File: src/rtl/power_alu_arbiter.sv
// Two-master arbiter/sequencer feeding one shared combinational PowerALU.
// Define ALU_ARB_FIXED_PRI_EN for fixed priority (requester 0 wins ties); default is round-robin.
module power_alu_arbiter #(
  parameter int W  = 8,
  parameter int SW = 4
) (
  input  logic          clk,
  input  logic          rst,
  input  logic          req0_valid,
  output logic          req0_ready,
  input  logic [SW-1:0] req0_s,
  input  logic [W-1:0]  req0_a,
  input  logic [W-1:0]  req0_b,
  input  logic          req1_valid,
  output logic          req1_ready,
  input  logic [SW-1:0] req1_s,
  input  logic [W-1:0]  req1_a,
  input  logic [W-1:0]  req1_b,
  output logic          rsp0_valid,
  input  logic          rsp0_ready,
  output logic [W-1:0]  rsp0_data,
  output logic          rsp1_valid,
  input  logic          rsp1_ready,
  output logic [W-1:0]  rsp1_data,
  output logic [SW-1:0] alu_s,
  output logic [W-1:0]  alu_a,
  output logic [W-1:0]  alu_b,
  input  logic [W-1:0]  alu_out
);

  typedef enum logic [1:0] {IDLE, EXEC, RESP} state_t;

  state_t       state;
  logic         gnt;
  logic         last;
  logic         win;
  logic         accept;
  logic [W-1:0] result;

  // win is the requester id that gets ready when both are valid or only requester 1 is
  always_comb begin
`ifdef ALU_ARB_FIXED_PRI_EN
    win = !req0_valid;
`else
    win = (req0_valid && req1_valid) ? !last : !req0_valid;
`endif
  end

  assign req0_ready = !rst && (state == IDLE) && req0_valid && !win;
  assign req1_ready = !rst && (state == IDLE) && req1_valid && win;
  assign accept     = req0_ready || req1_ready;

  always_ff @(posedge clk or posedge rst) begin
    if (rst) begin
      state  <= IDLE;
      alu_s  <= '0;
      alu_a  <= '0;
      alu_b  <= '0;
      result <= '0;
      gnt    <= 1'b0;
      last   <= 1'b1;
    end else begin
      case (state)
        IDLE: begin
          if (accept) begin
            alu_s <= win ? req1_s : req0_s;
            alu_a <= win ? req1_a : req0_a;
            alu_b <= win ? req1_b : req0_b;
            gnt   <= win;
`ifndef ALU_ARB_FIXED_PRI_EN
            last  <= win;
`endif
            state <= EXEC;
          end
        end
        EXEC: begin
          result <= alu_out;
          state  <= RESP;
        end
        RESP: begin
          if (gnt ? rsp1_ready : rsp0_ready)
            state <= IDLE;
        end
        default: state <= IDLE;
      endcase
    end
  end

  // Only the granted port sees the result; the other response port reads zero
  assign rsp0_valid = (state == RESP) && !gnt;
  assign rsp1_valid = (state == RESP) && gnt;
  assign rsp0_data  = rsp0_valid ? result : '0;
  assign rsp1_data  = rsp1_valid ? result : '0;

endmodule

File: config.mk
export PLATFORM = asap7
export DESIGN_NAME = power_alu_arbiter
export DESIGN_NICKNAME = d
export VERILOG_FILES = /design/src/rtl/power_alu_arbiter.sv
export SDC_FILE = /design/constraint.sdc
export NUM_CORES = 1
export LEC_CHECK = 0
export BUFFER_PORTS_ARGS = -buffer_cell BUFx4_ASAP7_75t_R
export CORE_ASPECT_RATIO = 0.7
export CORE_MARGIN = 3
export CORE_UTILIZATION = 40
export CORNER = WC
export CTS_CLUSTER_DIAMETER = 30
export DETAILED_ROUTE_END_ITERATION = 16
export GPL_ROUTABILITY_DRIVEN = 1
export PLACE_DENSITY = 0.67
export SKIP_CTS_REPAIR_TIMING = 1
export SLEW_MARGIN = 30
export SYNTH_ARGS = -nofsm -noshare
export SYNTH_HDL_FRONTEND = slang
export SYNTH_SLANG_ARGS = --single-unit
File: constraint.sdc
# times in ps, capacitances in fF
create_clock -name clk -period 492 [get_ports clk]
set_clock_uncertainty 20 [all_clocks]
set_input_delay 98.4 -clock clk [delete_from_list [all_inputs] [get_ports clk]]
set_output_delay 98.4 -clock clk [all_outputs]
set_load 10 [all_outputs]
==> results of run 1 <==
layout make-up:
class	count	share of cell area (%)
clock inverter	2	0.337
multi-input combinational	133	38.3
sequential	32	25.5
tap	54	3.31
clock buffer	6	1.50
timing repair buffer	111	24.6
inverter	37	3.49
tie	32	2.94
state kept, by name (all words and copies together) (netlist names):
| name | flops |
|---|---|
| alu_a | 8 |
| alu_b | 8 |
| alu_s | 4 |
| gnt | 1 |
| last | 1 |
| result | 8 |
| state | 2 |
layer usage:
layer	vias to the layer above	global-route usage, %
M5	2	3.90
M4	64	3.63
M1	985	-
M3	177	7.16
M7	-	0
M2	1457	10.2
M6	0	0
cells in the final DEF, fill, tap and decap left out:
master       instances
OR4x1                1
OAI21x1              1
NAND2x1              1
OR2x2                2
BUFx6f              19
BUFx10               1
OR3x2                4
AOI22x1              2
BUFx2               14
NOR2x1              17
BUFx3                4
INVx3                2
OA31x2              20
AND3x1              20
INVx2                1
OA21x2              28
TIEHIx1             32
INVx1               35
AO31x2              20
DFFASRHQNx1         32
OR3x1                8
AND2x4               2
AND3x4               1
NAND3x2              1
AO21x1               1
AND2x2               4
BUFx4               79
INVx4                1
power by group through the flow:
stage | Sequential [uW] | Clock (uW) | Combinational, uW
2_1_floorplan | 124 | 0 | 265
3_3_place_gp | 128 | 0 | 329
3_5_place_dp | 128 | 0 | 331
4_1_cts | 127 | 45.6 | 331
5_1_grt | 128 | 47.6 | 362
6_report | 127 | 44.8 | 349
cells by family (layout without fill, tap and decap cells):
family                 Yosys count  in the layout  share of synthesized area [%]
and+or+nand+nor                 59             61                           16.0
AOI/OAI and AO/OA               72             72                           36.9
DFF                             32             32                           36.2
buffers and inverters           56            156                           10.7
other                            1             32                          0.130
stage by stage:
stage	std cells	power, uW
6_report	407	520
5_1_grt	407	538
4_1_cts	397	503
3_5_place_dp	389	459
3_3_place_gp	389	457
2_1_floorplan	251	389
how the worst min path moves through the flow:
stage	depth (start not counted)	slack [ps]	end
detailed placement	1	76	last
floorplan	1	72	last
global route	2	16	result[3]
CTS	2	16	result[4]
finish	2	18	result[3]
global placement	1	76	last
==> results.md, run 1 <==
- Status: finished with violations
- Failing checks: negative setup slack
- DRC errors left: 0
- Reg power frac: 24.3%
- Clock group share of total power: 8.6%
- First-pass iteration count of the detailed router: 2
- Die Area: 232 sq um
- Min Hold Slack: 18.2 ps
- CP endpoint kind: primary output
- Post-Place Cell Area: 44.8 sq um
- Warnings from Yosys: 1
- HPWL after DPL: 783 microns
- Antenna cells: 0
- RD Place Congestion: 0.534
- Final setup TNS: -71.9 ps
- Clock sinks: 32
- Clock latency on the worst-skew pair: 78 ps
- Final setup fails: 16
- FF-to-FF Start: state[0]
- Port Buffers: 93
- Hold WC Path Type: input port to async pin
- FILL cells: 430
- Internal power: 272 uW
- Area Growth Syn to Fin: 41.8%
- Storage cell area: 12.1 sq um
- Syn avg cell area: 0.152 sq um
- CP endpoint: req1_ready
- Final hold vios: 0
- Combinational Power Share: 67.0%
- Layout cell share with drive strength beyond 1: 57.5%
- Avg WL per Cell: 2.45 microns
- CTS H-tree lvls: 2
- Final worst-path cycle share: 102%
- Max_cap viols: 0
- M4 Wirelength: 155 microns
- Synth Instances: 220
- Multi-input gate area: 18.2 sq um
- Root Buffer: BUFx4
- Stages on worst setup path: 4
- Core Area: 79.5 sq um
- Crit-path leading delay family: flip-flops
- Final setup margin: -8.15 ps
- Register bit total from synthesis: 32
- Core Util, Final: 59.8%
- Routed via count: 2,685
- Vias per cell: 6.60
- Arr. time, crit path: 382 ps
- Reg2Reg Setup Slack: 72 ps
- Top cell type's share of synthesized area: 36.2%
- Post-synthesis async set-or-reset flop share: 100%
- RSZ-0062 raised after global routing: true
- Post-synth top area cell: DFFASRHQNx1
- Critical Path RT: 374 ps
- Vias in the first global route: 2,459
- CTS tree: done
- I/O pin count: 94
- Initial Utilization: 42.2%
- Clock-pin slew on the worst setup and hold paths: 31 ps
- Worst slew margin: 43.7%
- Sw Pwr: 248 uW
- Crit-path slowest cell: DFFASRHQNx1
- Largest net degree at the start of global routing: 27
- Top post-synthesis cells by count: INVx1 (36), DFFASRHQNx1 (32), OA21x2 (28)
- Worst Path Buf+Inv: 1
- Maximum clock rate: 2000 MHz
- Sw Ratio: 47.7%
- M3 WL: 373 microns
- DRT iter0 DRCs: 26
- TritonCTS Buffers: 5
- Synth Cell Area: 33.5 sq um
- Max-slew violation count: 0
- Register area share after synthesis: 36.2%
- Leak: 0.550 uW
- Synth Flop Type: DFFASRHQNx1
- Clk buf depth: 2
- Worst vdd ir: 0.00462 V
- Rows: 27
- Fin crit period: 500 ps
- Wire length on M2: 354 microns
- Critical path class: register to primary output
- Power Density: 10,900 nW/um^2
- Reg2Reg Depth: 4
- Cell with the most instances after synthesis: INVx1
- CP cell instances: AND2x4 -> NAND3x2 -> NOR2x1 -> BUFx4
- Chip Width: 16.9 microns
- Slew @ Worst Pin: 180 ps
- Total GRT Usage: 4.96%
- R2r endpoint: alu_a[0]
- Slowest Stage Delay on Critical Path: 127 ps
- Final Cell Area: 47.6 sq um
- Most area-consuming cells after synthesis: DFFASRHQNx1 (36%), AO31x2 (14%), OA31x2 (13%)
- First-pass GRT wire length: 1.42 mm
- Worst setup path startpoint: state[0]
- Pre-CTS WS: 23.3 ps
- Setup crit start kind: register
- Final WL: 999 microns
- Final antenna-violating net count: 0
- CP max FO: 10
- Die Ht: 13.7 microns
- Nets: 406
- Cell variety after synth: 22
- Total grt overflow: 0
Note: power is estimated with default switching activity, not from simulation.
==> run 2: changes to the inputs <==
CAP_MARGIN = 30   (was default)
CORE_UTILIZATION = 55   (was 40)
PLACE_DENSITY = 0.87   (was 0.67)
==> run 2 against run 1 <==
  * The flow still finishes with violations (negative setup slack)
  * Total power decreased by 1.9%
  * Flip-flop and latch count unchanged
  * Combinational power about the same
  * First-iteration DRC count increased to 3.6 times the previous value
  * Critical path type unchanged
==> results.md, run 2 (same netlist as run 1, synthesis figures left out) <==
- Status: finished with violations
- Failing checks: negative setup slack
- Area Growth Syn to Fin: 39.8%
- Post-Place Cell Area: 44.6 sq um (-0.49%)
- Root Buffer: BUFx2
- Worst slew margin: 43.3% (-0.38 points)
- RD Place Congestion: 0.521 (-2.4%)
- Final Cell Area: 46.9 sq um (-1.4%)
- PnR Total Power: 510 uW (-1.9%)
- Crit-path leading delay family: flip-flops
- Final hold vios: 0 (unchanged)
- Layout cell share with drive strength beyond 1: 57.1% (-0.36 points)
- I/O pin count: 94 (unchanged)
- Die Area: 192 sq um (-17%)
- RSZ-0062 raised after global routing: true
- First-pass iteration count of the detailed router: 2 (unchanged)
- DRT iter0 DRCs: 94 (+260%)
- Routed via count: 2,659 (-0.97%)
- Total GRT Usage: 5.82% (+0.86 points)
- FILL cells: 266 (-38%)
- Cells after DPL: 380 (-2.3%)
- Chip Width: 15.3 microns (-9.5%)
- Die Ht: 12.5 microns (-8.3%)
- Clock latency on the worst-skew pair: 75 ps (-3 ps)
- Vias in the first global route: 2,522 (+2.6%)
- Worst vdd ir: 0.00657 V (+42%)
- Port Buffers: 93 (unchanged)
- Slew @ Worst Pin: 181 ps (+1.23 ps)
- Total grt overflow: 0 (unchanged)
- First-pass GRT wire length: 1.38 mm (-2.4%)
- Max_cap viols: 0 (unchanged)
- Final antenna-violating net count: 0 (unchanged)
- Hold WC Path Type: input port to async pin
- Crit-path slowest cell: DFFASRHQNx1
- Final WL: 982 microns (-1.7%)
- Leak: 0.543 uW (-1.3%)
- Combinational Power Share: 67.7% (+0.7 points)
- Maximum clock rate: 2000 MHz (+0.20%)
- Sw Pwr: 245 uW (-1.3%)
- Clock sinks: 32 (unchanged)
- Final setup fails: 9 (-7)
- Clk buf depth: 2 (unchanged)
- Antenna cells: 0 (unchanged)
- Power Density: 10,900 nW/um^2 (-0.54%)
- Vias per cell: 6.71 (+1.8%)
- Arr. time, crit path: 381 ps (about the same)
- DRC errors left: 0 (unchanged)
- Min Hold Slack: 19.4 ps (+1.18 ps)
- Internal power: 265 uW (-2.5%)
- Critical Path RT: 374 ps (about the same)
- Initial Utilization: 58.2% (+16 points)
- Most frequent cells in the layout: BUFx4 (74), INVx1 (34), DFFASRHQNx1 (32), TIEHIx1 (32), OA21x2 (28)
- CTS tree: done
- CP cell instances: INVx2 -> OR3x2 -> NOR2x1 -> BUFx6f
- Largest registers: alu_a (8), alu_b (8), result (8)
- CP endpoint kind: primary output
- Nets: 404 (-0.49%)
- Final worst-path cycle share: 101% (-0.21 points)
- Commonest non-fill, non-tap cell in the layout: BUFx4
- Layout Cells excl Fill: 396 (-2.7%)
- Slowest Stage Delay on Critical Path: 121 ps (-5 ps)
- Final setup TNS: -23.1 ps (+48.8 ps)
- Sw Ratio: 48.0% (+0.30 points)
- Max-slew violation count: 0 (unchanged)
- Fin crit period: 499 ps (-1.02 ps)
- Critical path class: register to primary output
- Worst Path Buf+Inv: 2 (+1)
- TritonCTS Buffers: 5 (unchanged)
- Rows: 23 (-15%)
- Final setup margin: -7.13 ps (+1.02 ps)
- Reg power frac: 24.7% (+0.4 points)
- CTS H-tree lvls: 2 (unchanged)
- Clock-pin slew on the worst setup and hold paths: 43 ps (+11 ps)
- Largest net degree at the start of global routing: 41 (+52%)
- CP max FO: 6 (-4)
- HPWL after DPL: 757 microns (-3.4%)
- Avg WL per Cell: 2.48 microns (+1.0%)
- Clock group share of total power: 7.5% (-1.1 points)
- Setup crit start kind: register
- Core Area: 57.7 sq um (-27%)
## run 2: worst paths after layout
check,from,end,slack (ps),depth (start not counted)
max in group asynchronous,rst,alu_b[4],310,3
min in group clk,rsp0_ready,state[1],42,3
worst max register to register,state[1],alu_b[2],49,4
worst max-delay path,state[0],rsp0_data[0],-7,4
worst min register to register,last,last,76,1
worst min-delay path,rst,result[4],19,2
## run 2: area by class of cell
cell class / count / area, sq um / share of cell area, %
well taps: 46 / 1.34 / 2.86
inverters: 37 / 1.68 / 3.57
repair buffers: 109 / 11.6 / 24.8
multi-input cells: 133 / 18.0 / 38.4
clock buffers: 7 / 0.714 / 1.52
tie cells: 32 / 1.40 / 2.98
flip-flops and latches: 32 / 12.1 / 25.9
## run 2: layer usage
layer	global-route usage (%)	share of wire, %	wire length (microns)
M6	0	0	0
M7	0	0	0
M2	10.2	30	292
M4	3.25	13	126
M5	5.88	17	163
M3	9.85	41	399
## run 2: per-stage QoR
stage | worst slack (ps) | util, %
6_report | -7.13 | 81.3
5_1_grt | -24.0 | 81.3
4_1_cts | -62.7 | 78.5
3_5_place_dp | 29.1 | 77.2
3_3_place_gp | 37.5 | 77.2
2_1_floorplan | 69.3 | -
## run 2: power by group through the flow
stage | Clock, uW | Combinational, uW | Sequential (uW)
2_1_floorplan | 0 | 265 | 124
3_5_place_dp | 0 | 329 | 128
4_1_cts | 38.4 | 331 | 126
6_report | 38.4 | 346 | 126
5_1_grt | 40.6 | 358 | 128
3_3_place_gp | 0 | 327 | 127
==> run 3: changes to the inputs <==
clock period = 640 ps   (was 492 ps; I/O delays follow)
==> run 3 against run 2 <==
  * The run now ends clean
  * Combinational power is 27% lower
  * Final cell count shrank 2.5%
  * Critical path type unchanged
  * Design area decreased by 3.8%
==> results.md, run 3 (same netlist as run 1, synthesis figures left out) <==
- Status: finished, final reports clean
- Worst vdd ir: 0.00558 V (-15%)
- Power Density: 8410 nW/um^2 (-23%)
- Final worst-path cycle share: 89.8%
- Max_cap viols: 0 (unchanged)
- Final setup margin: 65.0 ps (+72.1 ps)
- Clock sinks: 32 (unchanged)
- Hold Path Origin: rsp0_ready
- Chip Width: 15.3 microns (unchanged)
- Vias per cell: 6.70 (-0.19%)
- First-pass iteration count of the detailed router: 2 (unchanged)
- FF-to-FF Start: state[0]
- Clock latency on the worst-skew pair: 76 ps (about the same)
- Most frequent cells in the layout: BUFx4 (93), INVx1 (36), DFFASRHQNx1 (32), TIEHIx1 (32), OA21x2 (28)
- Die Area: 192 sq um (unchanged)
- DRT iter0 DRCs: 98 (+4.3%)
- Routed via count: 2,587 (-2.7%)
- Leak: 0.485 uW (-11%)
- Largest registers: alu_a (8), alu_b (8), result (8)
- Worst slew margin: 43.9% (+0.64 points)
- Core Area: 57.7 sq um (unchanged)
- Clock-pin slew on the worst setup and hold paths: 48 ps (+5 ps)
- First-pass GRT wire length: 1.41 mm (+1.7%)
- RD Place Congestion: 0.521 (about the same)
- Pre-CTS WS: 138 ps (+109 ps)
- I/O pin count: 94 (unchanged)
- Layout cell share with drive strength beyond 1: 54.7% (-2.4 points)
- Area Growth Syn to Fin: 34.5%
- Setup crit start kind: register
- CP endpoint kind: primary output
- Final setup fails: 0 (-9)
- Slew @ Worst Pin: 179 ps (-2.05 ps)
- HPWL after DPL: 785 microns (+3.7%)
- Vias in the first global route: 2,539 (+0.67%)
- Nets: 393 (-2.7%)
- Arr. time, crit path: 427 ps (+46 ps)
- Wire length on M2: 292 microns (unchanged)
- Final setup TNS: 0 ps (+23.1 ps)
- Final hold vios: 0 (unchanged)
- Antenna cells: 0 (unchanged)
- Port Buffers: 93 (unchanged)
- Die Ht: 12.5 microns (unchanged)
- Largest net degree at the start of global routing: 53 (+29%)
- Commonest non-fill, non-tap cell in the layout: BUFx4
- Min Hold Slack: 68.9 ps (+49.5 ps)
- FILL cells: 301 (+13%)
- CP max FO: 9 (+3)
- Root Buffer: BUFx2
- Maximum clock rate: 1740 MHz
- Critical Path RT: 492 ps (+118 ps)
- Total GRT Usage: 5.95% (+0.14 points)
- Final antenna-violating net count: 0 (unchanged)
- Worst setup path startpoint: gnt
- Fin crit period: 575 ps
- Clk buf depth: 2 (unchanged)
- M3 WL: 391 microns (-2.0%)
- M4 Wirelength: 115 microns (-8.7%)
- CTS tree: done
- Avg WL per Cell: 2.49 microns (+0.29%)
- CTS H-tree lvls: 2 (unchanged)
- Rows: 23 (unchanged)
- RSZ-0062 raised after global routing: false
- Total grt overflow: 0 (unchanged)
- Critical path class: register to primary output
- DRC errors left: 0 (unchanged)
- Final WL: 960 microns (-2.2%)
- TritonCTS Buffers: 5 (unchanged)
- Initial Utilization: 58.2% (unchanged)
- Hold WC Path Type: input port to register
- Max-slew violation count: 0 (unchanged)
run 3: metrics by stage:
step	power [uW]	std cells	utilization (%)	cell area [sq um]
6_report	380	386	78.2	45.1
5_1_grt	391	386	78.2	45.1
4_1_cts	382	386	78.2	45.1
3_5_place_dp	352	378	76.9	44.3
3_3_place_gp	349	378	76.9	44.3
2_1_floorplan	299	251	-	34.9
run 3: worst max-delay path, stage by stage (launching register included):
cell and delay (ps):
DFFASRHQNx1 121, INVx1 37, OR3x1 88, NOR2x1 37, BUFx4 63
run 3: final cells by class:
type                            instances  area [sq um]  area share, %
Tie cell                               32          1.40           3.10
Tap cell                               46          1.34           2.97
Timing Repair Buffer                  100          10.0           22.3
Clock inverter                          1        0.0729          0.162
Inverter                               37          1.65           3.65
Multi-Input combinational cell        131          17.8           39.4
Clock buffer                            7         0.714           1.58
Sequential cell                        32          12.1           26.9
run 3: layer usage:
| layer | global-route usage (%) | part of all wire, % |
|---|---|---|
| M2 | 10.8 | 30 |
| M3 | 10.3 | 41 |
| M4 | 2.87 | 12 |
| M5 | 5.82 | 17 |
| M6 | 0 | 0 |
| M7 | 0 | 0 |
run 3: final timing paths:
check	end	slack [ps]	depth (start not counted)
setup / recovery	rsp0_data[2]	65	4
hold / removal	state[1]	69	3
setup reg to reg	alu_s[2]	185	5
hold reg to reg	last	77	1
max in group asynchronous	last	397	3
min in group asynchronous	result[1]	107	3
run 3: where the power goes:
group          internal (uW)  leakage (uW)  switching (uW)
Sequential              82.1        0.0836            14.0
Clock                   14.9        0.0124            16.1
Combinational           97.5         0.389             155
